This design was run with modified .lib files in place of the original ASAP7 PDK's. Gate delays, capacitances and power were changed (see the excerpt below), so these are not the results of the original ASAP7. The PDK's .lef, .gds and wire RC files are unchanged.

==> src/rtl/zion_basic_circuit_lib_pkg.sv <==
// Shared types and constants for the zion basic circuit library.
// Used by the clearable skid register (see CLR_SKID_DROP_CNT_EN in its top file).
package zion_basic_circuit_lib_pkg;

  typedef enum logic [1:0] {SKID_EMPTY, SKID_HALF, SKID_FULL} skid_state_t;

  localparam int unsigned SKID_DEPTH = 2;

  // Number of beats held by the skid stage in a given state.
  function automatic logic [1:0] skid_occupancy(input skid_state_t s);
    logic [1:0] occ;
    occ = '0;
    case (s)
      SKID_HALF: occ = 2'd1;
      SKID_FULL: occ = 2'(SKID_DEPTH);
      default:   occ = '0;
    endcase
    return occ;
  endfunction

endpackage

==> src/rtl/zion_basic_circuit_lib_clr_skid_reg_if.sv <==
// Valid/ready handshake bundle for the clearable skid register.
// slave = the skid stage itself, master = the surrounding producer/consumer.
interface zion_basic_circuit_lib_clr_skid_reg_if #(
  parameter int unsigned WIDTH = 8
);
  logic             iClr;
  logic             iVld;
  logic             oRdy;
  logic [WIDTH-1:0] iDat;
  logic             oVld;
  logic             iRdy;
  logic [WIDTH-1:0] oDat;

  modport master (
    output iClr, iVld, iDat, iRdy,
    input  oRdy, oVld, oDat
  );

  modport slave (
    input  iClr, iVld, iDat, iRdy,
    output oRdy, oVld, oDat
  );
endinterface

==> src/rtl/zion_basic_circuit_lib_clr_skid_ctrl.sv <==
// Control path of the clearable skid register: 3-state occupancy FSM,
// registered oVld/oRdy, data-register load enables, clear priority and,
// with CLR_SKID_DROP_CNT_EN defined, the saturating dropped-beat counter.
module zion_basic_circuit_lib_clr_skid_ctrl
  import zion_basic_circuit_lib_pkg::*;
#(
  parameter int unsigned DROP_CNT_W = 8
) (
  input  logic                  clk,
  input  logic                  rst_n,
  input  logic                  clr,
  input  logic                  vld_in,
  input  logic                  rdy_in,
  output logic                  vld_out,
  output logic                  rdy_out,
  output logic                  main_ld_in,
  output logic                  main_ld_skid,
  output logic                  main_ini,
  output logic                  skid_ld_in,
  output logic                  skid_ini
`ifdef CLR_SKID_DROP_CNT_EN
  ,
  output logic [DROP_CNT_W-1:0] drop_cnt
`endif
);

  skid_state_t state_q, state_d;
  logic        vld_q, vld_d;
  logic        rdy_q, rdy_d;
  logic        in_fire, out_fire;

  assign in_fire  = vld_in & rdy_q;
  assign out_fire = vld_q & rdy_in;
  assign vld_out  = vld_q;
  assign rdy_out  = rdy_q;

  // Next state and data-register enables; clear overrides every transition.
  always_comb begin
    state_d      = state_q;
    main_ld_in   = 1'b0;
    main_ld_skid = 1'b0;
    main_ini     = 1'b0;
    skid_ld_in   = 1'b0;
    skid_ini     = 1'b0;
    if (clr) begin
      state_d  = SKID_EMPTY;
      main_ini = 1'b1;
      skid_ini = 1'b1;
    end else begin
      unique case (state_q)
        SKID_EMPTY: begin
          if (in_fire) begin
            state_d    = SKID_HALF;
            main_ld_in = 1'b1;
          end
        end
        SKID_HALF: begin
          if (in_fire && out_fire) begin
            main_ld_in = 1'b1;
          end else if (in_fire) begin
            state_d    = SKID_FULL;
            skid_ld_in = 1'b1;
          end else if (out_fire) begin
            state_d  = SKID_EMPTY;
            main_ini = 1'b1;
          end
        end
        SKID_FULL: begin
          if (out_fire) begin
            state_d      = SKID_HALF;
            main_ld_skid = 1'b1;
            skid_ini     = 1'b1;
          end
        end
        default: state_d = SKID_EMPTY;
      endcase
    end
    // Handshake outputs are flops decoded from the next state, so both
    // directions stay fully registered.
    vld_d = (state_d != SKID_EMPTY);
    rdy_d = (state_d != SKID_FULL);
  end

  // FSM and handshake flops.
  always_ff @(posedge clk or negedge rst_n) begin
    if (!rst_n) begin
      state_q <= SKID_EMPTY;
      vld_q   <= 1'b0;
      rdy_q   <= 1'b1;
    end else begin
      state_q <= state_d;
      vld_q   <= vld_d;
      rdy_q   <= rdy_d;
    end
  end

`ifdef CLR_SKID_DROP_CNT_EN
  logic [DROP_CNT_W-1:0] drop_cnt_q, drop_cnt_d;
  logic [1:0]            drop_inc;
  logic [DROP_CNT_W:0]   drop_sum;

  // On a clear, count held beats not leaving this cycle plus any beat accepted.
  always_comb begin
    drop_inc   = skid_occupancy(state_q) - {1'b0, out_fire} + {1'b0, in_fire};
    drop_sum   = {1'b0, drop_cnt_q} + (DROP_CNT_W + 1)'(drop_inc);
    drop_cnt_d = drop_cnt_q;
    if (clr) begin
      drop_cnt_d = drop_sum[DROP_CNT_W] ? '1 : drop_sum[DROP_CNT_W-1:0];
    end
  end

  // Drop counter; only reset clears it.
  always_ff @(posedge clk or negedge rst_n) begin
    if (!rst_n) drop_cnt_q <= '0;
    else        drop_cnt_q <= drop_cnt_d;
  end

  assign drop_cnt = drop_cnt_q;
`endif

endmodule

==> src/rtl/zion_basic_circuit_lib_clr_skid_reg.sv <==
// Clearable valid/ready register slice with a 2-entry skid buffer.
// Holds the main (output) and skid data registers; control lives in
// zion_basic_circuit_lib_clr_skid_ctrl.
// Optional feature macro: CLR_SKID_DROP_CNT_EN adds the oDropCnt port.
module zion_basic_circuit_lib_clr_skid_reg
  import zion_basic_circuit_lib_pkg::*;
#(
  parameter int unsigned     WIDTH      = 8,
  parameter logic [WIDTH-1:0] INI_DATA  = '0,
  parameter int unsigned     DROP_CNT_W = 8
) (
  input  logic                              clk,
  input  logic                              rst_n,
  zion_basic_circuit_lib_clr_skid_reg_if.slave bus
`ifdef CLR_SKID_DROP_CNT_EN
  ,
  output logic [DROP_CNT_W-1:0]             oDropCnt
`endif
);

  logic [WIDTH-1:0] main_q, main_d;
  logic [WIDTH-1:0] skid_q, skid_d;
  logic             main_ld_in, main_ld_skid, main_ini;
  logic             skid_ld_in, skid_ini;

  zion_basic_circuit_lib_clr_skid_ctrl #(
    .DROP_CNT_W (DROP_CNT_W)
  ) u_ctrl (
    .clk          (clk),
    .rst_n        (rst_n),
    .clr          (bus.iClr),
    .vld_in       (bus.iVld),
    .rdy_in       (bus.iRdy),
    .vld_out      (bus.oVld),
    .rdy_out      (bus.oRdy),
    .main_ld_in   (main_ld_in),
    .main_ld_skid (main_ld_skid),
    .main_ini     (main_ini),
    .skid_ld_in   (skid_ld_in),
    .skid_ini     (skid_ini)
`ifdef CLR_SKID_DROP_CNT_EN
    ,
    .drop_cnt     (oDropCnt)
`endif
  );

  // Data register next values: clear/drain first, then input, then skid->main.
  always_comb begin
    main_d = main_q;
    if (main_ini)          main_d = INI_DATA;
    else if (main_ld_in)   main_d = bus.iDat;
    else if (main_ld_skid) main_d = skid_q;

    skid_d = skid_q;
    if (skid_ini)          skid_d = INI_DATA;
    else if (skid_ld_in)   skid_d = bus.iDat;
  end

  // Main and skid data registers.
  always_ff @(posedge clk or negedge rst_n) begin
    if (!rst_n) begin
      main_q <= INI_DATA;
      skid_q <= INI_DATA;
    end else begin
      main_q <= main_d;
      skid_q <= skid_d;
    end
  end

  assign bus.oDat = main_q;

endmodule

==> src/flat_wrapper.sv <==
// flat-port wrapper written by rule: the top's interface ports become plain ports
module zion_basic_circuit_lib_clr_skid_reg_flat import zion_basic_circuit_lib_pkg::*;
#(
  parameter int unsigned     WIDTH      = 8,
  parameter logic [WIDTH-1:0] INI_DATA  = '0,
  parameter int unsigned     DROP_CNT_W = 8
)
  (clk, rst_n, bus_iClr, bus_iVld, bus_iDat, bus_iRdy, bus_oRdy, bus_oVld, bus_oDat);
  zion_basic_circuit_lib_clr_skid_reg_if #(.WIDTH(WIDTH)) bus_i ();
  input  logic clk;
  input  logic rst_n;
  input wire logic [$bits(bus_i.iClr)-1:0] bus_iClr;
  input wire logic [$bits(bus_i.iVld)-1:0] bus_iVld;
  input wire logic [$bits(bus_i.iDat)-1:0] bus_iDat;
  input wire logic [$bits(bus_i.iRdy)-1:0] bus_iRdy;
  output wire logic [$bits(bus_i.oRdy)-1:0] bus_oRdy;
  output wire logic [$bits(bus_i.oVld)-1:0] bus_oVld;
  output wire logic [$bits(bus_i.oDat)-1:0] bus_oDat;
  assign bus_i.iClr = bus_iClr;
  assign bus_i.iVld = bus_iVld;
  assign bus_i.iDat = bus_iDat;
  assign bus_i.iRdy = bus_iRdy;
  assign bus_oRdy = bus_i.oRdy;
  assign bus_oVld = bus_i.oVld;
  assign bus_oDat = bus_i.oDat;
  zion_basic_circuit_lib_clr_skid_reg #(.WIDTH(WIDTH), .INI_DATA(INI_DATA), .DROP_CNT_W(DROP_CNT_W)) u_core (.clk(clk), .rst_n(rst_n), .bus(bus_i));
endmodule
==> config.mk <==
export PLATFORM = asap7
export DESIGN_NAME = zion_basic_circuit_lib_clr_skid_reg_flat
export DESIGN_NICKNAME = d
export VERILOG_FILES = /design/src/rtl/zion_basic_circuit_lib_pkg.sv /design/src/rtl/zion_basic_circuit_lib_clr_skid_reg_if.sv /design/src/rtl/zion_basic_circuit_lib_clr_skid_ctrl.sv /design/src/rtl/zion_basic_circuit_lib_clr_skid_reg.sv /design/src/flat_wrapper.sv
export SDC_FILE = /design/constraint.sdc
export NUM_CORES = 1
export LEC_CHECK = 0
export BUFFER_PORTS_ARGS = -buffer_cell BUFx2_ASAP7_75t_R
export CORE_MARGIN = 1
export CORE_UTILIZATION = 56
export CORNER = TC
export CTS_CLUSTER_SIZE = 40
export DETAILED_ROUTE_END_ITERATION = 8
export GPL_ROUTABILITY_DRIVEN = 0
export PLACE_DENSITY = 0.87
export SYNTH_ARGS = -nofsm -noshare
export SYNTH_HDL_FRONTEND = slang
export SYNTH_HIERARCHICAL = 1
export SYNTH_MINIMUM_KEEP_SIZE = 0
export SYNTH_SLANG_ARGS = --single-unit
export TC_NLDM_LIB_FILES = /design/modified/asap7sc7p5t_AO_RVT_TT_nldm_211120.lib /design/modified/asap7sc7p5t_INVBUF_RVT_TT_nldm_220122.lib /design/modified/asap7sc7p5t_OA_RVT_TT_nldm_211120.lib /design/modified/asap7sc7p5t_SIMPLE_RVT_TT_nldm_211120.lib /design/modified/asap7sc7p5t_SEQ_RVT_TT_nldm_220123.lib
==> constraint.sdc <==
# times in ps, capacitances in fF
create_clock -name clk -period 245 [get_ports clk]
set_input_delay 49 -clock clk [delete_from_list [all_inputs] [get_ports clk]]
set_output_delay 49 -clock clk [all_outputs]
set_load 5 [all_outputs]
==> asap7_excerpts/config.mk <==
# Some lines of asap7/config.mk
# A value set with ?= is a default, which the design's own settings replace.
export DONT_USE_CELLS          = *x1p*_ASAP7* *xp*_ASAP7*
export DONT_USE_CELLS          += SDF* ICG*
export IO_PLACER_H             ?= M4
export IO_PLACER_V             ?= M5
export PLACE_DENSITY ?= 0.60
export MIN_ROUTING_LAYER       ?= M2
export MIN_CLK_ROUTING_LAYER   ?= M4
export MAX_ROUTING_LAYER       ?= M7
==> asap7_excerpts/tech.lef <==
# Some lines of asap7/lef/asap7_tech_1x_201209.lef
LAYER M1
  TYPE ROUTING ;
  DIRECTION VERTICAL ;
  PITCH 0.036 ;
  WIDTH 0.018 ;
END M1
LAYER M2
  TYPE ROUTING ;
  DIRECTION HORIZONTAL ;
  WIDTH 0.018 ;
  PITCH 0.045 0.036 ;
END M2
LAYER M3
  TYPE ROUTING ;
  DIRECTION VERTICAL ;
  PITCH 0.036 ;
  WIDTH 0.018 ;
END M3
LAYER M4
  TYPE ROUTING ;
  DIRECTION HORIZONTAL ;
  PITCH 0.048 ;
  WIDTH 0.024 ;
END M4
LAYER M5
  TYPE ROUTING ;
  DIRECTION VERTICAL ;
  PITCH 0.048 ;
  WIDTH 0.024 ;
END M5
LAYER M6
  TYPE ROUTING ;
  DIRECTION HORIZONTAL ;
  PITCH 0.064 ;
  WIDTH 0.032 ;
END M6
LAYER M7
  TYPE ROUTING ;
  DIRECTION VERTICAL ;
  PITCH 0.064 ;
  WIDTH 0.032 ;
  TYPE ROUTING ;
  DIRECTION VERTICAL ;
END M7
# Some lines of asap7/lef/asap7sc7p5t_28_R_1x_220121a.lef
SITE asap7sc7p5t
  CLASS CORE ;
  SIZE 0.054 BY 0.270 ;
END asap7sc7p5t
==> asap7_excerpts/setRC.tcl <==
# Some lines of asap7/setRC.tcl
# kohm/um and fF/um, for estimates until the routed wires are extracted.
set_layer_rc -layer M2 -resistance 4.62311E-02 -capacitance 1.84542E-01
set_layer_rc -layer M3 -resistance 3.63251E-02 -capacitance 1.53955E-01
set_layer_rc -layer M4 -resistance 2.03083E-02 -capacitance 1.89434E-01
set_layer_rc -layer M5 -resistance 1.93005E-02 -capacitance 1.71593E-01
set_layer_rc -layer M6 -resistance 1.18619E-02 -capacitance 1.76146E-01
set_layer_rc -layer M7 -resistance 1.25311E-02 -capacitance 1.47030E-01
set_wire_rc -signal -resistance 3.23151E-02 -capacitance 1.73323E-01
set_wire_rc -clock -resistance 5.13971E-02 -capacitance 1.44549E-01
==> asap7_excerpts/modified/cells.lib <==
/* modified .lib (not the original values) */
/* Excerpt of the modified library that the flow read. It holds, for a selection of cell families,
   the type with the most total area after synthesis of run 1. Some cells of the worst setup path
   after layout of run 1 are included. Delay tables are given for some arcs of that path, cut to the
   rows and columns near its slews and loads. Of an arc's conditions, only those that set its delay
   on the path are kept. The other tables are samples, cut to their first index points. Units and
   nominal conditions, the same in each file, are given once. Everything else is left out. */
/* /design/modified/asap7sc7p5t_AO_RVT_TT_nldm_211120.lib (modified) */
library (asap7sc7p5t_AO_RVT_TT_nldm_211120) {
  delay_model : table_lookup;
  capacitive_load_unit (1,ff);
  leakage_power_unit : "1pW";
  time_unit : "1ps";
  voltage_unit : "1V";
  nom_voltage : 0.7;
  lu_table_template (delay_template_7x7_x1) {
    variable_1 : input_net_transition;
    variable_2 : total_output_net_capacitance;
  }
  cell (AO21x1_ASAP7_75t_R) {
    area : 0.08748;
    leakage_power () {
      value : 90.9998;
    }
    pin (Y) {
      direction : output;
      function : "(A1 * A2) + (B)";
      timing () {
        related_pin : "A2";
        timing_sense : positive_unate;
        timing_type : combinational;
        cell_rise (delay_template_7x7_x1) {
          index_1 ("10, 20");
          index_2 ("2.88, 5.76");
          values ( \
            "25.1437, 35.6203", \
            "27.7898, 38.2563" \
          );
        }
      }
    }
    pin (A1) {
      direction : input;
      capacitance : 0.650549;
    }
    pin (A2) {
      direction : input;
      capacitance : 0.666923;
    }
    pin (B) {
      direction : input;
      capacitance : 0.667762;
    }
  }
}
/* /design/modified/asap7sc7p5t_INVBUF_RVT_TT_nldm_220122.lib (modified) */
library (asap7sc7p5t_INVBUF_RVT_TT_nldm_211120) {
  lu_table_template (delay_template_7x7_x1) {
    variable_1 : input_net_transition;
    variable_2 : total_output_net_capacitance;
  }
  cell (BUFx12f_ASAP7_75t_R) {
    area : 0.26244;
    leakage_power () {
      value : 474.756;
    }
    pin (Y) {
      direction : output;
      function : "A";
      timing () {
        related_pin : "A";
        timing_sense : positive_unate;
        timing_type : combinational;
        cell_rise (delay_template_7x7_x1) {
          index_1 ("5, 10, 20");
          index_2 ("5.76, 11.52, 23.04");
          values ( \
            "10.7822, 12.6204, 15.813", \
            "12.0423, 13.8784, 17.0744", \
            "14.3377, 16.165, 19.3633" \
          );
        }
      }
    }
    pin (A) {
      direction : input;
      capacitance : 2.53031;
    }
  }
  cell (INVx1_ASAP7_75t_R) {
    area : 0.04374;
    leakage_power () {
      value : 33.7648;
    }
    pin (Y) {
      direction : output;
      function : "!A";
      timing () {
        related_pin : "A";
        timing_sense : negative_unate;
        timing_type : combinational;
        cell_rise (delay_template_7x7_x1) {
          index_1 ("40, 80");
          index_2 ("0.72, 1.44, 2.88");
          values ( \
            "9.10014, 12.0052, 16.3769", \
            "12.2286, 16.3115, 22.4696" \
          );
        }
      }
    }
    pin (A) {
      direction : input;
      capacitance : 0.818305;
    }
  }
}
/* /design/modified/asap7sc7p5t_OA_RVT_TT_nldm_211120.lib (modified) */
library (asap7sc7p5t_OA_RVT_TT_nldm_211120) {
  lu_table_template (delay_template_7x7_x1) {
    variable_1 : input_net_transition;
    variable_2 : total_output_net_capacitance;
  }
  cell (OA211x2_ASAP7_75t_R) {
    area : 0.11664;
    leakage_power () {
      value : 163.199;
    }
    pin (Y) {
      direction : output;
      function : "(A1 * B * C) + (A2 * B * C)";
      timing () {
        related_pin : "C";
        timing_sense : positive_unate;
        timing_type : combinational;
        when : "(A1 * A2 * B)";
        cell_fall (delay_template_7x7_x1) {
          index_1 ("20, 40");
          index_2 ("1.44, 2.88");
          values ( \
            "36.6305, 40.1749", \
            "43.3034, 46.8426" \
          );
        }
      }
    }
    pin (A1) {
      direction : input;
      capacitance : 0.47833;
    }
    pin (A2) {
      direction : input;
      capacitance : 0.50657;
    }
    pin (B) {
      direction : input;
      capacitance : 0.385936;
    }
    pin (C) {
      direction : input;
      capacitance : 0.396365;
    }
  }
}
/* /design/modified/asap7sc7p5t_SIMPLE_RVT_TT_nldm_211120.lib (modified) */
library (asap7sc7p5t_SIMPLE_RVT_TT_nldm_211120) {
  lu_table_template (delay_template_7x7_x1) {
    variable_1 : input_net_transition;
    variable_2 : total_output_net_capacitance;
  }
  power_lut_template (power_template_7x7_x1) {
    variable_1 : input_transition_time;
    variable_2 : total_output_net_capacitance;
  }
  cell (AND3x1_ASAP7_75t_R) {
    area : 0.08748;
    leakage_power () {
      value : 54.4104;
    }
    pin (Y) {
      direction : output;
      function : "(A * B * C)";
      timing () {
        related_pin : "A";
        timing_sense : positive_unate;
        timing_type : combinational;
        cell_rise (delay_template_7x7_x1) {
          index_1 ("10, 20, 40");
          index_2 ("0.72, 1.44, 2.88");
          values ( \
            "12.5275, 14.5955, 18.0484", \
            "14.0752, 16.0837, 19.5707", \
            "16.7065, 18.7754, 22.3065" \
          );
        }
      }
      internal_power () {
        related_pin : "C";
        rise_power (power_template_7x7_x1) {
          index_1 ("5, 10");
          index_2 ("0.72, 1.44");
          values ( \
            "0.0730738, 0.0762614", \
            "0.0706709, 0.0737124" \
          );
        }
      }
    }
    pin (A) {
      direction : input;
      capacitance : 0.684116;
    }
    pin (B) {
      direction : input;
      capacitance : 0.641497;
    }
    pin (C) {
      direction : input;
      capacitance : 0.640656;
    }
  }
  cell (NAND2x1_ASAP7_75t_R) {
    area : 0.08748;
    leakage_power () {
      value : 73.9008;
    }
    pin (Y) {
      direction : output;
      function : "(!A) + (!B)";
      timing () {
        related_pin : "A";
        timing_sense : negative_unate;
        timing_type : combinational;
        cell_rise (delay_template_7x7_x1) {
          index_1 ("5, 10, 20");
          index_2 ("0.72, 1.44");
          values ( \
            "10.6884, 13.7415", \
            "12.4553, 15.6086", \
            "16.2232, 19.3171" \
          );
        }
      }
      internal_power () {
        related_pin : "B";
        rise_power (power_template_7x7_x1) {
          index_1 ("5, 10, 20");
          index_2 ("0.72, 1.44");
          values ( \
            "0.12991, 0.135077", \
            "0.124799, 0.128848", \
            "0.119743, 0.122824" \
          );
        }
      }
    }
    pin (A) {
      direction : input;
      capacitance : 1.14861;
    }
    pin (B) {
      direction : input;
      capacitance : 1.14878;
    }
  }
  cell (NOR2x1_ASAP7_75t_R) {
    area : 0.08748;
    leakage_power () {
      value : 59.9058;
    }
    pin (Y) {
      direction : output;
      function : "(!A * !B)";
    }
    pin (A) {
      direction : input;
      capacitance : 1.4019;
    }
    pin (B) {
      direction : input;
      capacitance : 1.42405;
    }
  }
  cell (NOR2x2_ASAP7_75t_R) {
    area : 0.1458;
    pin (Y) {
      direction : output;
      function : "(!A * !B)";
      timing () {
        related_pin : "A";
        timing_sense : negative_unate;
        timing_type : combinational;
        cell_fall (delay_template_7x7_x1) {
          index_1 ("20, 40");
          index_2 ("2.88, 5.76, 11.52");
          values ( \
            "16.2617, 21.0527, 30.4092", \
            "21.6912, 27.7139, 37.4136" \
          );
        }
      }
    }
    pin (A) {
      direction : input;
      capacitance : 2.70311;
    }
    pin (B) {
      direction : input;
      capacitance : 2.87116;
    }
  }
  cell (OR2x2_ASAP7_75t_R) {
    area : 0.08748;
    leakage_power () {
      value : 118.647;
    }
    pin (Y) {
      direction : output;
      function : "(A) + (B)";
      timing () {
        related_pin : "A";
        timing_sense : positive_unate;
        timing_type : combinational;
        cell_fall (delay_template_7x7_x1) {
          index_1 ("5, 10, 20, 40");
          index_2 ("1.44, 2.88");
          values ( \
            "13.7422, 15.768", \
            "14.5532, 16.5731", \
            "16.0889, 18.11", \
            "18.831, 20.8691" \
          );
        }
      }
    }
    pin (A) {
      direction : input;
      capacitance : 0.496583;
    }
    pin (B) {
      direction : input;
      capacitance : 0.510349;
    }
  }
  cell (TIEHIx1_ASAP7_75t_R) {
    area : 0.04374;
    leakage_power () {
      value : 0.754076;
    }
    pin (H) {
      direction : output;
      function : "1";
    }
  }
}
/* /design/modified/asap7sc7p5t_SEQ_RVT_TT_nldm_220123.lib (modified) */
library (asap7sc7p5t_SEQ_RVT_TT_nldm_220123) {
  lu_table_template (delay_template_7x7) {
    variable_1 : input_net_transition;
    variable_2 : total_output_net_capacitance;
  }
  power_lut_template (passive_power_template_7x1) {
    variable_1 : input_transition_time;
  }
  cell (DFFASRHQNx1_ASAP7_75t_R) {
    area : 0.37908;
    leakage_power () {
      value : 328.953;
    }
    pin (QN) {
      direction : output;
      function : "IQN";
      timing () {
        related_pin : "CLK";
        timing_sense : non_unate;
        timing_type : rising_edge;
        cell_fall (delay_template_7x7) {
          index_1 ("20, 40");
          index_2 ("2.88, 5.76");
          values ( \
            "57.1219, 67.7328", \
            "61.5994, 72.2134" \
          );
        }
      }
    }
    pin (CLK) {
      direction : input;
      capacitance : 0.425867;
      internal_power () {
        when : "(!D * !RESETN * !SETN * !QN)";
        rise_power (passive_power_template_7x1) {
          index_1 ("5, 10, 20");
          values ( \
            "0.202931, 0.200722, 0.197013" \
          );
        }
      }
    }
    pin (D) {
      direction : input;
      capacitance : 0.516745;
    }
    pin (RESETN) {
      direction : input;
      capacitance : 0.680607;
    }
    pin (SETN) {
      direction : input;
      capacitance : 0.993094;
    }
    ff (IQN,IQNN) {
      clear : "!SETN";
      clocked_on : "CLK";
      next_state : "!D";
      preset : "!RESETN";
    }
  }
}
(results with the modified .lib)
Word level (Yosys, flattened, before mapping):

Index checks and enable logic that the tools add are counted.

* bits in registers: 20
* output and inout bits: 10
* word-level logic and storage cells: 42

* mux-type cells: 27
* equal/unequal tests: 3
* reduce and logical (&&, ||, !) cells: 5
* bitwise gates (word level): 2

Operators by type and width (number)
* $mux 8: 5
* $mux 1: 14
* $mux 2: 6
* $pmux 2 s3: 1
* $reduce_bool 2->1: 2
* $reduce_bool 3->1: 1
* $and 1x1->1: 2
* $eq 2x1->1 const B: 1
* $eq 2x2->1 const B: 1
* $logic_not 2->1: 1
* $ne 2x2->1 const B: 1
* $pmux 1 s2: 1
* $logic_and 1x1->1: 1

Depth between registers and ports, before layout:

Gate-level depths: netlist of run 1.

* depth after elaboration: 7
* gate-level depth with buffers: 9
* gate-level depth less buffers: 7

By module:

The synthesis of run 1 kept the hierarchy.

By module, submodules not included
* zion_basic_circuit_lib_clr_skid_reg: cells an instance 89, area an instance 12.962 um2, times used 1
* zion_basic_circuit_lib_clr_skid_ctrl: cells an instance 34, area an instance 4.228 um2, times used 1

Least setup slack after synthesis of run 1:

Ideal clock, no wire load.

* path type: register to register
* from: register u_core.u_ctrl.rdy_q (netlist: u_core/u_ctrl/rdy_out)
* to: register u_core.main_q[0] (netlist: u_core/bus.oDat[0])
* arrival: 184.0 ps
* path buffers: 0
* cell stages (with the launch flop): 8
* clock period less this slack: 189.8 ps
* setup time: 5.8 ps
* setup slack: 55.2 ps
* cell sequence: DFFASRHQNx1 INVx3 NAND2x1 AND3x1 AO21x1 NOR2x2 OA211x2 OR2x2

* elaborated cells on any way between the ends: 13
* classes of those cells: mux (10); bitwise (1); reduce/logical (2)

RTL lines
* start: declaration: RTL line zion_basic_circuit_lib_clr_skid_ctrl.sv:29 `logic rdy_q, rdy_d;`
* start signal: assignment: RTL line zion_basic_circuit_lib_clr_skid_ctrl.sv:93 `rdy_q <= rdy_d;`
* $and 1x1->1 (*): RTL line zion_basic_circuit_lib_clr_skid_ctrl.sv:32 `assign in_fire = vld_in & rdy_q;`
* $mux 1 or $logic_and 1x1->1 (tied branches): RTL line zion_basic_circuit_lib_clr_skid_ctrl.sv:60, zion_basic_circuit_lib_clr_skid_ctrl.sv:58
* $mux 1 (*): RTL line zion_basic_circuit_lib_clr_skid_ctrl.sv:58 `if (in_fire && out_fire) begin`
* $mux 1 (*): RTL line zion_basic_circuit_lib_clr_skid_ctrl.sv:50 `unique case (state_q)`
* $mux 1 (*): RTL line zion_basic_circuit_lib_clr_skid_ctrl.sv:45 `if (clr) begin`
* via u_core.main_ini: RTL line zion_basic_circuit_lib_clr_skid_reg.sv:23 `logic main_ld_in, main_ld_skid, main_ini;`
* $reduce_bool 3->1 (no source line) or $mux 8 (tied branches)
* end signal: assignment: RTL line zion_basic_circuit_lib_clr_skid_reg.sv:65 `main_q <= main_d;`
* end: declaration: RTL line zion_basic_circuit_lib_clr_skid_reg.sv:21 `logic [WIDTH-1:0] main_q, main_d;`

Mark *: on every way through the listed nets, which the timed path passes. The rest lies on a longest branch.
A chain may end at the register's enable or synchronous reset.

Worst setup path after layout of run 1:

* from: register u_core.u_ctrl.state_q[0]
* to: register u_core.main_q[0] (netlist: u_core/bus.oDat[0])

* elaborated cells on any way between the ends: 12
* classes of those cells: eq/ne (2); mux (8); reduce/logical (2)

RTL lines
* start: declaration: RTL line zion_basic_circuit_lib_clr_skid_ctrl.sv:27 `skid_state_t state_q, state_d;`
* start signal: assignment: RTL line zion_basic_circuit_lib_clr_skid_ctrl.sv:91 `state_q <= state_d;`
* $eq 2x1->1 (*): RTL line zion_basic_circuit_lib_clr_skid_ctrl.sv:50
* $mux 1 (*): RTL line zion_basic_circuit_lib_clr_skid_ctrl.sv:50
* $mux 1 (*): RTL line zion_basic_circuit_lib_clr_skid_ctrl.sv:45
* via u_core.main_ini: RTL line zion_basic_circuit_lib_clr_skid_reg.sv:23
* $reduce_bool 3->1 (no source line) or $mux 8 (tied branches)

Marks and branches as above.

The excerpt's cells in the synthesized netlist of run 1:

Cells by type
* DFFASRHQNx1: number 20, area 7.582 um2
* NAND2x1: number 18, area 1.575 um2
* AND3x1: number 13, area 1.137 um2
* OA211x2: number 8, area 0.933 um2
* NOR2x1: number 9, area 0.787 um2
* OR2x2: number 9, area 0.787 um2
* BUFx12f: number 2, area 0.525 um2
* INVx1: number 11, area 0.481 um2
* AO21x1: number 4, area 0.350 um2
* NOR2x2: number 1, area 0.146 um2
* TIEHIx1: number 2, area 0.087 um2
* other types (15): number 26, area 2.799 um2
* all cells: number 123, area 17.190 um2

Slew, load and delay along the final worst setup path of run 1:

Extracted parasitics: loads include the wires, and delays are computed at the effective capacitance, not at the whole load.

* path type: register to register
* clock arrival at the launching flip-flop: 31.0 ps

Arc by arc
* DFFASRHQNx1: pins CLK -> QN, edge in and out rise -> fall, wire delay to the input 0.0 ps, input transition 22.6 ps, output load 4.53 fF, cell delay 63.5 ps
* INVx1: pins A -> Y, edge in and out fall -> rise, wire delay to the input 0.5 ps, input transition 40.7 ps, output load 2.88 fF, cell delay 16.4 ps
* AND3x1: pins A -> Y, edge in and out rise -> rise, wire delay to the input 0.2 ps, input transition 19.9 ps, output load 1.60 fF, cell delay 16.4 ps
* AO21x1: pins A2 -> Y, edge in and out rise -> rise, wire delay to the input 0.1 ps, input transition 11.4 ps, output load 3.52 fF, cell delay 27.7 ps
* NOR2x2: pins A -> Y, edge in and out rise -> fall, wire delay to the input 0.3 ps, input transition 32.6 ps, output load 4.54 fF, cell delay 22.5 ps
* OA211x2: pins C -> Y, edge in and out fall -> fall, wire delay to the input 1.1 ps, input transition 29.4 ps, output load 0.56 fF, cell delay 37.6 ps
* OR2x2: pins A -> Y, edge in and out fall -> fall, wire delay to the input 0.0 ps, input transition 10.8 ps, output load 0.60 fF, cell delay 13.5 ps

* arrival: 230.8 ps
* data required time: 275.6 ps
* setup slack: 44.7 ps

(results with the modified .lib)
==> summary.md, run 1 <==
| Metric | Value |
|---|---|
| Initial cell density of the core | `between 50% and 60%` |
| Setup Skew | `around 3.0 ps` |
| Ports | `23` |
| Final setup violating endpoints | `0` |
| GRT Max-Usage Layer | `M3` |
| P&R area growth vs syn | `15.86%` |
| Final period utilization | `roughly four fifths` |
| Worst-path clk slew | `24 ps` |
| Setup crit end kind | `flip-flop` |
| Global-route M2 utilization | `13.02%` |
| Area share of the largest cell type after synthesis | `between 40% and 50%` |
| Post-Syn Area per Cell | `0.1398 um2` |
| Vias in the first global route | `between 1k and 1.5k` |
| TritonCTS clock tree | `built` |
| RSZ-0062 raised after global routing | `false` |
| Share of layout cells above drive strength 1 | `between 30% and 40%` |
| Crit-path max FO | `8` |
| Routed len/inst | `about 1.5 um` |
| M4 usage in global routing | `~2.3%` |
| All-layer global routing usage | `6.316%` |
| WS Path Type | `flip-flop to flip-flop` |
| Worst hold margin | `roughly 19 ps` |
| Clock latency at the later pin of the worst-skew pair | `around 32 ps` |
| Placed Area | `19.65 um2` |
| FMAX | `roughly 5 GHz` |
| Final hold vios | `0` |
| Worst endpoint required time | `roughly 280 ps` |
| Worst reg-to-reg path cell count | `6` |
| HPWL after detailed placement | `~220 um` |
| P per Cell Area | `between 7000 and 8000 nW/um2` |
| Seq/Total Area, Yosys | `between 40% and 50%` |
| Startpoint types | `flip-flop` |
| GR Overflow Total | `0` |
| Main area contributors after synthesis | `DFFASRHQNx1 44%, NAND2x1 9.2%, AND3x1 6.6%` |
| DIE HEIGHT | `~7.5 um` |
| Post-Place Cells | `196` |
| Synth unique cells | `26` |
| # fillers | `between 150 and 200` |
| Warnings, synthesis | `34` |
| Worst-margin pin slew | `around 83 ps` |
| DR iter-0 viols | `18` |
| Total CTS buffers | `3` |
| Finished Core Util | `between 60% and 70%` |
| Area of the multi-input gates | `a little under 8 um2` |
| Synthesized cell area | `about 17 um2` |
| CTS-repair resized insts | `0` |
| First-pass GRT wire length | `~480 um` |
| Outcome | `finished clean` |
| R2r setup slk | `between 40 and 50 ps` |
| Antenna Nets Post-Route | `0` |
| Crit path largest cell delay | `63 ps` |
| Largest net degree at the start of global routing | `21` |
| DRC viols | `0` |
| FP Rows | `20` |
| Sum Neg Setup Slack | `0 ps` |
| Hold Crit Class | `input port to asynchronous set/reset pin` |
| Cell accounting for the most synthesized area | `DFFASRHQNx1` |
| Postcts setup bufs | `0` |
| DR vias/cell | `a little under 6` |
| WP data arrival | `231 ps` |
| # H-tree levels | `1` |
| Fin area | `19.92 um2` |
| M3 Use GR | `between 10% and 20%` |
| Worst vdd ir | `roughly 4.4 mV` |
| Die ar. | `between 50 and 60 um2` |
| Routed WL | `~290 um` |
| FF+latch count, synth | `20` |
| Fin crit period | `200.3 ps` |
| Root Buffer | `BUFx2` |
| Hold_buf cts | `0` |
| Final number of max-transition violations | `0` |
| Final net count | `174` |
| Slowest cell on crit path | `DFFASRHQNx1` |
| Reg2reg start | `u_core/u_ctrl/state_q[0]` |
| Slew HR | `between 70% and 80%` |
| Layout Cells excl Fill | `200` |
| Clk sinks | `20` |
| Reg area | `7.582 um2` |
| Core ar. | `between 20 and 30 um2` |
| Die width | `about 7.5 um` |
| Diode count | `0` |
| Vias | `approximately 1.2k` |
| Clock Path Buffers | `2` |
| RR Endpoint | `u_core/bus.oDat[0]` |
| Pleak | `approximately 0.012 uW` |
| Port bufs | `22` |
| Worst-path cell chain | `INVx1 > AND3x1 > AO21x1 > NOR2x2 > OA211x2 > OR2x2` |
| Cells after Synth | `123` |
| TritonRoute pass-1 iters | `3` |
| Maxcap violations | `0` |
metrics by stage:
step,power [uW],setup WS (ps)
6_report,145.0,44.73
5_1_grt,150.4,39.62
4_1_cts,145.5,46.52
3_5_place_dp,110.0,41.14
3_3_place_gp,109.3,43.81
2_1_floorplan,100.1,55.20
kinds of logic after synthesis:
logic type	Yosys count	synth area share, %
AOI/OAI and AO/OA	23	14.42
buffers and inverters	21	10.35
DFF	20	44.11
other	2	0.5089
and+or+nand+nor	57	30.62
worst max-delay path, delay by kind of cell, from the launching register on:
kind | cells | cell delay, ps
flip-flops | 1 | 63
AND/OR/NAND/NOR | 3 | 52
AO/OA/AOI/OAI | 2 | 65
buffers and inverters | 1 | 16
layout by cell type (no fill, tap or decap):
master and count:
BUFx2 25, DFFASRHQNx1 20, TIEHIx1 20, NAND2x1 18, AND3x1 13, INVx1 12
OR2x2 9, OA21x2 9, NOR2x1 9, OA211x2 8, AO21x1 4, INVx3 2
AND2x2 2, NOR2x2 1, NAND2x2 1, AND2x4 1, INVx2 1, OR3x2 1
NOR3x1 1, AND3x2 1, AO221x2 1, AOI21x1 1
layout make-up:
class | instances | share of cell area (%)
Tap cell | 40 | 5.857
Sequential cell | 20 | 38.07
Timing Repair Buffer | 22 | 8.053
Clock inverter | 1 | 0.2196
Multi-Input combinational cell | 80 | 38.87
Clock buffer | 3 | 1.098
Inverter | 14 | 3.441
Tie cell | 20 | 4.392
how the worst max path moves through the flow:
stage                                        start            endpoint
after floorplan              u_core/u_ctrl/rdy_out  u_core/bus.oDat[0]
after global placement                    bus_iVld  u_core/bus.oDat[0]
after detailed placement                  bus_iVld  u_core/bus.oDat[0]
after CTS                 u_core/u_ctrl/state_q[0]  u_core/bus.oDat[0]
after global routing      u_core/u_ctrl/state_q[0]  u_core/bus.oDat[0]
final                     u_core/u_ctrl/state_q[0]  u_core/bus.oDat[0]
per-layer routing:
metal  wire length (um)  vias to the layer above
M2                   99                      621
M7                    0                        -
M5                    7                        0
M6                    0                        0
M4                   29                       11
M1                    -                      448
M3                  153                       74
power by group:
group	total (uW)	switching (uW)	internal (uW)	leakage, uW
logic	51.9	35.4	16.5	0.00883
clock network	36.1	27.9	8.19	0.000136
registers	56.9	5.15	51.8	0.00340
total	145	68.5	76.5	0.0124
cells in the mapped netlist (all sizes together):
master / instances
AO221: 1
OA21: 9
DFFASRHQN: 20
AND3: 14
AND2: 3
AOI21: 1
NOR2: 10
OR2: 9
NAND2: 19
NOR3: 1
OR3: 1
OA211: 8
INV: 14
AO21: 4
TIEHI: 2
BUF: 7
flip-flops by register name (all words and copies together), names as in the netlist:
signal,count
u_core/u_ctrl/state_q,2
u_core/bus.oDat,8
u_core/u_ctrl/vld_out,1
u_core/u_ctrl/rdy_out,1
u_core/skid_q,8
Power figures use the tool's default switching activity.
==> inputs of run 2 (changes only) <==
--- a/config.mk
+++ b/config.mk
@@ -7,12 +7,12 @@
 export LEC_CHECK = 0
 export BUFFER_PORTS_ARGS = -buffer_cell BUFx2_ASAP7_75t_R
 export CORE_MARGIN = 1
-export CORE_UTILIZATION = 56
+export CORE_UTILIZATION = 50
 export CORNER = TC
 export CTS_CLUSTER_SIZE = 40
 export DETAILED_ROUTE_END_ITERATION = 8
 export GPL_ROUTABILITY_DRIVEN = 0
-export PLACE_DENSITY = 0.87
+export PLACE_DENSITY = 0.82
 export SYNTH_ARGS = -nofsm -noshare
 export SYNTH_HDL_FRONTEND = slang
 export SYNTH_HIERARCHICAL = 1
==> constraint.sdc (replaced) <==
# times in ps, capacitances in fF
create_clock -name clk -period 180 [get_ports clk]
set_input_delay 36 -clock clk [delete_from_list [all_inputs] [get_ports clk]]
set_output_delay 36 -clock clk [all_outputs]
set_load 5 [all_outputs]
(results with the modified .lib)
==> run 2 against run 1 <==
Effect of this change:
- the flow now finishes with violations (negative setup slack)
- core utilization is 3.9 points lower
- final cell count up 5.0%
- sequential power increased by 34%
- final area up 4.8%
- via count decreased by 0.87%
- flip-flop and latch count is the same
- first-iteration DRC count increased by 17%
- sequential share of layout area decreased by 1.7 points
- wire length shrank 2.4%
- power rose by 40%
- largest cell class unchanged
- largest power group is now combinational cells
- highest routed layer unchanged
==> summary.md, run 2 (synthesis gave the netlist of run 1 again) <==
| Metric | Value |
|---|---|
| # H-tree levels | `1 (unchanged)` |
| Worst-margin pin slew | `62.40 ps (-20.69 ps)` |
| Worst hold margin | `6.145 ps (-12.69 ps)` |
| HPWL after detailed placement | `217.6 um (-1.0%)` |
| Failing checks | `negative setup slack` |
| Worst vdd ir | `6.670 mV (+51%)` |
| Core ar. | `33.07 um2 (+11%)` |
| FP Rows | `21 (+5.0%)` |
| All-layer global routing usage | `6.103% (-0.21 points)` |
| Diode count | `0 (unchanged)` |
| Vias in the first global route | `1172 (+3.6%)` |
| Area of the multi-input gates | `7.873 um2 (+1.7%)` |
| Hold Crit Class | `input port to asynchronous set/reset pin` |
| Final WS setup | `-4.478 ps (-49.21 ps)` |
| Routed len/inst | `1.348 um (-7.1%)` |
| Commonest non-fill, non-tap cell in the layout | `BUFx2` |
| P&R area growth vs syn | `21.37%` |
| Fin crit period | `184.5 ps (-15.79 ps)` |
| Final hold vios | `0 (unchanged)` |
| TritonRoute pass-1 iters | `3 (unchanged)` |
| Share of layout cells above drive strength 1 | `42.86% (+4.1 points)` |
| Port bufs | `22 (unchanged)` |
| WS Path Type | `flip-flop to flip-flop` |
| Sum Neg Setup Slack | `-25.69 ps (-25.69 ps)` |
| Maxcap violations | `0 (unchanged)` |
| Routed WL | `283 um (-2.4%)` |
| Clock latency at the later pin of the worst-skew pair | `32 ps (about the same)` |
| P per Cell Area | `9696 nW/um2 (+33%)` |
| Final setup violating endpoints | `8 (+8)` |
| RSZ-0062 raised after global routing | `true` |
| Largest net degree at the start of global routing | `21 (unchanged)` |
| Root Buffer | `BUFx2` |
| Clk sinks | `20 (unchanged)` |
| DIE HEIGHT | `7.863 um (+4.3%)` |
| Total CTS buffers | `3 (unchanged)` |
| Final net count | `182 (+4.6%)` |
| DR iter-0 viols | `21 (+3)` |
| Final period utilization | `102.5% (+21 points)` |
| Setup crit end kind | `flip-flop` |
| Slowest cell on crit path | `DFFASRHQNx1` |
| Total power draw | `202.3 uW (+40%)` |
| Crit path largest cell delay | `54 ps (-9 ps)` |
| Vias | `1144 (-0.87%)` |
| GR Overflow Total | `0 (unchanged)` |
| Die width | `7.863 um (+4.3%)` |
| DRC viols | `0 (unchanged)` |
| Die ar. | `61.83 um2 (+8.8%)` |
| Slew HR | `80.50% (+6.5 points)` |
| Startpoint types | `flip-flop` |
| Antenna Nets Post-Route | `0 (unchanged)` |
| FMAX | `5.421 GHz (+8.6%)` |
| Worst endpoint required time | `208 ps (-67 ps)` |
| TritonCTS clock tree | `built` |
| Pleak | `0.01326 uW (+7.2%)` |
| WP data arrival | `213 ps (-18 ps)` |
| Ports | `23 (unchanged)` |
| Final number of max-transition violations | `0 (unchanged)` |
| Initial cell density of the core | `51.99% (-5.8 points)` |
| Clock Path Buffers | `2 (unchanged)` |
| Outcome | `finished with violations` |
| First-pass GRT wire length | `478 um (-0.83%)` |
| DR vias/cell | `5.448 (-5.6%)` |
| # fillers | `191 (+26%)` |
| Worst-path cell chain | `INVx3 > NAND2x2 > AND3x1 > AO21x2 > NOR2x2 > OA211x2 > OR2x2` |
| Pre-CTS setup slack | `-3.333 ps (-44.48 ps)` |
| Reg area | `7.582 um2 (unchanged)` |
| Setup Skew | `2.826 ps (-0.1353 ps)` |
| Crit-path max FO | `8 (unchanged)` |
| Most frequent cells in the layout | `25 x BUFx2, 20 x DFFASRHQNx1, 20 x TIEHIx1, 17 x NAND2x1, 13 x AND3x1` |
| Worst-path clk slew | `23 ps (about the same)` |
-- run 2: cell types whose count changed in the layout (fill, tap and decap cells not counted), sizes merged --
| cell | change |
|---|---|
| BUF | +8 |
-- run 2: metal layers --
metal  wire, um  share of wire (%)  GRT usage (%)  vias up
M1            -                  -              -      464
M2          103                 36          12.32      613
M3          142                 50          13.67       56
M4           27                9.5          1.944       11
M5           10                3.5          1.729        0
M6            0                  0              0        0
M7            0                  0              0        -
-- run 2: repair_timing --
| item | 4_1_cts | 5_1_grt |
|---|---|---|
| pin swaps | 2 | 4 |
| resized for setup | 0 | 1 |
| setup buffers | 1 | 1 |
| hold buffers | 0 | 0 |
| gates cloned | 0 | 0 |
| endpoints found under the setup margin | 8 | 8 |
-- run 2: path summary, 6_finish.rpt --
check                                      startpoint                    end  slack [ps]  depth (start not counted)
worst max-delay path            u_core/u_ctrl/rdy_out     u_core/bus.oDat[3]          -4                          7
worst min-delay path                            rst_n       u_core/skid_q[4]           6                          1
worst max register to register  u_core/u_ctrl/rdy_out     u_core/bus.oDat[3]          -4                          7
worst min register to register       u_core/skid_q[0]       u_core/skid_q[0]          64                          2
max in group asynchronous                       rst_n  u_core/u_ctrl/rdy_out         139                          1
min in group clk                             bus_iClr  u_core/u_ctrl/vld_out          19                          2
-- run 2: area by class of cell --
class	count	share of cell area, %
flip-flops and latches	20	36.34
repair buffers	30	11.32
multi-input cells	80	37.74
clock buffers	3	1.048
clock inverters	1	0.2096
well taps	42	5.870
inverters	14	3.284
tie cells	20	4.193
-- run 2: power by group --
| part | leakage, uW | internal (uW) | switching, uW |
|---|---|---|---|
| Clock | 0.000136 | 11.1 | 36.9 |
| Combinational | 0.00972 | 26.8 | 51.3 |
| Sequential | 0.00340 | 70.5 | 5.66 |
-- run 2: metrics by stage --
stage / instance area [um2] / util [%] / cells
after floorplan: 18.05 / - / 141
after global placement: 20.37 / 61.60 / 204
after detailed placement: 20.37 / 61.60 / 204
after CTS: 20.72 / 62.65 / 209
after global routing: 20.86 / 63.10 / 210
final: 20.86 / 63.10 / 210
-- run 2: critical path: cells and delay by family, from the launching register on --
kind                   cells  cell delay, ps
AND/OR/NAND/NOR            4              58
AO/OA/AOI/OAI              2              59
buffers and inverters      1               8
flip-flops                 1              54
==> inputs of run 3 (changes only) <==
--- a/config.mk
+++ b/config.mk
@@ -6,13 +6,15 @@
 export NUM_CORES = 1
 export LEC_CHECK = 0
 export BUFFER_PORTS_ARGS = -buffer_cell BUFx2_ASAP7_75t_R
+export CELL_PAD_IN_SITES_DETAIL_PLACEMENT = 1
+export CELL_PAD_IN_SITES_GLOBAL_PLACEMENT = 1
 export CORE_MARGIN = 1
-export CORE_UTILIZATION = 50
+export CORE_UTILIZATION = 40
 export CORNER = TC
 export CTS_CLUSTER_SIZE = 40
 export DETAILED_ROUTE_END_ITERATION = 8
 export GPL_ROUTABILITY_DRIVEN = 0
-export PLACE_DENSITY = 0.82
+export PLACE_DENSITY = 0.83
 export SYNTH_ARGS = -nofsm -noshare
 export SYNTH_HDL_FRONTEND = slang
 export SYNTH_HIERARCHICAL = 1
==> constraint.sdc (replaced) <==
# times in ps, capacitances in fF
create_clock -name clk -period 180 [get_ports clk]
set_input_delay 54 -clock clk [delete_from_list [all_inputs] [get_ports clk]]
set_output_delay 54 -clock clk [all_outputs]
set_load 5 [all_outputs]
(results with the modified .lib)
==> run 3 against run 2 <==
Effect of this change:
- the run still ends with negative setup slack unresolved
- clock power shrank 2%
- highest routed layer unchanged
- clock skew shrank 0.26 ps
- maximum frequency grew 1.0%
- flip-flop and latch count is the same
- sequential share of layout area shrank 1.0 points
- count of clock-buffer cells in the layout is the same
- register-to-register slack gained 2 ps
- via count grew 4.3%
- combinational power grew 4.0%
- sequential power grew 1%
==> summary.md, run 3 (synthesis gave the netlist of run 1 again) <==
| Metric | Value |
|---|---|
| Vias | `1193 (+4.3%)` |
| Die width | `8.555 um (+8.8%)` |
| Total CTS buffers | `3 (unchanged)` |
| Fin crit period | `182.6 ps (-1.889 ps)` |
| # fillers | `303 (+59%)` |
| P&R area growth vs syn | `24.85%` |
| First-pass GRT wire length | `543 um (+14%)` |
| Worst-margin pin slew | `63.09 ps (+0.6929 ps)` |
| Maxcap violations | `0 (unchanged)` |
| Vias in the first global route | `1200 (+2.4%)` |
| Clock Path Buffers | `2 (unchanged)` |
| Clock latency at the later pin of the worst-skew pair | `31 ps (about the same)` |
| All-layer global routing usage | `5.545% (-0.56 points)` |
| TritonRoute pass-1 iters | `3 (unchanged)` |
| Worst vdd ir | `3.063 mV (-54%)` |
| M3 WL | `167 um (+18%)` |
| Final setup violating endpoints | `8 (unchanged)` |
| Setup Skew | `2.570 ps (-0.2555 ps)` |
| Reg area | `7.582 um2 (unchanged)` |
| DR iter-0 viols | `12 (-43%)` |
| Placed Area | `20.83 um2 (+2.3%)` |
| M4 wire length | `17 um (-37%)` |
| Startpoint types | `flip-flop` |
| Post-Place Cells | `212 (+3.9%)` |
| Final number of max-transition violations | `0 (unchanged)` |
| Diode count | `0 (unchanged)` |
| Commonest non-fill, non-tap cell in the layout | `BUFx2` |
| Final hold vios | `0 (unchanged)` |
| Antenna Nets Post-Route | `0 (unchanged)` |
| Clk network pwr share | `22.9% (-0.8 points)` |
| DIE HEIGHT | `8.555 um (+8.8%)` |
| FP Rows | `23 (+9.5%)` |
| Sw power | `95.22 uW (+1.5%)` |
| Final WS setup | `-2.590 ps (+1.889 ps)` |
| Ports | `23 (unchanged)` |
| RSZ-0062 raised after global routing | `true` |
| Failing checks | `negative setup slack` |
| Share of layout cells above drive strength 1 | `45.93% (+3.1 points)` |
| Cell-internal power | `109.9 uW (+1.4%)` |
| Outcome | `finished with violations` |
| Seq pwr share | `37.5% (-0.2 points)` |
| WS Path Type | `flip-flop to flip-flop` |
| Clk sinks | `20 (unchanged)` |
| Fin area | `21.46 um2 (+2.9%)` |
| Largest net degree at the start of global routing | `21 (unchanged)` |
| Worst-path clk slew | `22 ps (about the same)` |
| FMAX | `5.477 GHz (+1.0%)` |
| Pre-CTS setup slack | `-17.81 ps (-14.48 ps)` |
| Root Buffer | `BUFx2` |
| Die ar. | `73.19 um2 (+18%)` |
| Area of the multi-input gates | `7.888 um2 (+0.19%)` |
| Logic pwr share | `39.6% (+1.0 points)` |
| Core ar. | `40.24 um2 (+22%)` |
| TritonCTS clock tree | `built` |
| Initial cell density of the core | `42.72% (-9.3 points)` |
| Final net count | `187 (+2.7%)` |
| Pleak | `0.01384 uW (+4.4%)` |
| Slew HR | `80.28% (-0.22 points)` |
| Hold Crit Class | `input port to asynchronous set/reset pin` |
| # H-tree levels | `1 (unchanged)` |
| Crit-path max FO | `8 (unchanged)` |
| DR vias/cell | `5.472 (+0.46%)` |
| Worst endpoint required time | `209 ps (about the same)` |
| GR Overflow Total | `0 (unchanged)` |
| Layout Cells excl Fill | `218 (+3.8%)` |
| DRT M2 WL | `129 um (+25%)` |
| Worst hold margin | `25.41 ps (+19.26 ps)` |
| Port bufs | `22 (unchanged)` |
| DRC viols | `0 (unchanged)` |
| Routed len/inst | `1.482 um (+9.9%)` |
| Final period utilization | `101.4% (-1.0 points)` |
| Sum Neg Setup Slack | `-15.44 ps (+10.25 ps)` |
| Routed WL | `323 um (+14%)` |
| WP data arrival | `211 ps (-2 ps)` |
| P per Cell Area | `9560 nW/um2 (-1.4%)` |
| HPWL after detailed placement | `248 um (+14%)` |
| Switch share | `46.41% (about the same)` |
| Setup crit end kind | `flip-flop` |
| Most frequent cells in the layout | `25 x BUFx2, 20 x DFFASRHQNx1, 20 x TIEHIx1, 17 x NAND2x1, 12 x AND3x1` |
==> run 3: cell count changes in the layout (fill, tap and decap cells not counted), sizes merged <==
cell  previous run  this run
BUF             33        38
INV             15        14
==> run 3: worst paths after layout <==
kind	start	to	slack (ps)	cells after the start
hold reg to reg	u_core/skid_q[3]	u_core/skid_q[3]	64	2
max in group asynchronous	rst_n	u_core/u_ctrl/rdy_out	120	1
setup / recovery	u_core/u_ctrl/rdy_out	u_core/bus.oDat[2]	-3	7
min in group clk	bus_iDat[1]	u_core/bus.oDat[1]	41	3
hold / removal	rst_n	u_core/bus.oDat[1]	25	1
setup reg to reg	u_core/u_ctrl/rdy_out	u_core/bus.oDat[2]	-3	7
==> run 3: power by group through the flow <==
stage	clock [uW]	combinational (uW)	sequential, uW
4_1_cts	48.2	80.9	77.1
3_3_place_gp	0	77.0	79.0
3_5_place_dp	0	78.1	79.3
5_1_grt	51.1	85.4	77.4
6_report	47.0	81.2	77.0
2_1_floorplan	0	58.1	78.7
==> run 3: through the flow <==
step | utilization [%] | total power [uW]
6_report | 53.33 | 205.2
5_1_grt | 53.33 | 213.9
4_1_cts | 52.97 | 206.2
3_5_place_dp | 51.78 | 157.3
3_3_place_gp | 51.78 | 156.1
2_1_floorplan | - | 136.8
==> run 3: layer usage <==
layer  up-vias  part of all wire, %  global-route usage [%]
M1         473                    -                       -
M2         671                   40                   11.64
M3          38                   52                   11.87
M4          11                  5.3                   1.699
M5           0                  2.8                   1.604
M6           0                    0                       0
M7           -                    0                       0
==> run 3: cell type report <==
type | count | share of cell area (%)
multi-input combinational | 80 | 36.75
inverter | 14 | 3.261
tie | 20 | 4.076
timing repair buffer | 35 | 13.32
tap | 46 | 6.250
clock buffer | 3 | 1.019
sequential | 20 | 35.33
==> run 3: what timing repair did <==
item	in CTS	in global routing
resized for setup	3	3
setup buffers	2	0
endpoints found under the setup margin	8	14
pin swaps	9	5
hold buffers	0	0
gates cloned	0	1
==> run 3: critical path, stage by stage, from the launching register on <==
cell,delay [ps]
DFFASRHQNx1,54
INVx3,7
NAND2x2,13
AND3x1,16
AO21x2,25
NOR2x2,17
OA211x2,33
OR2x2,13
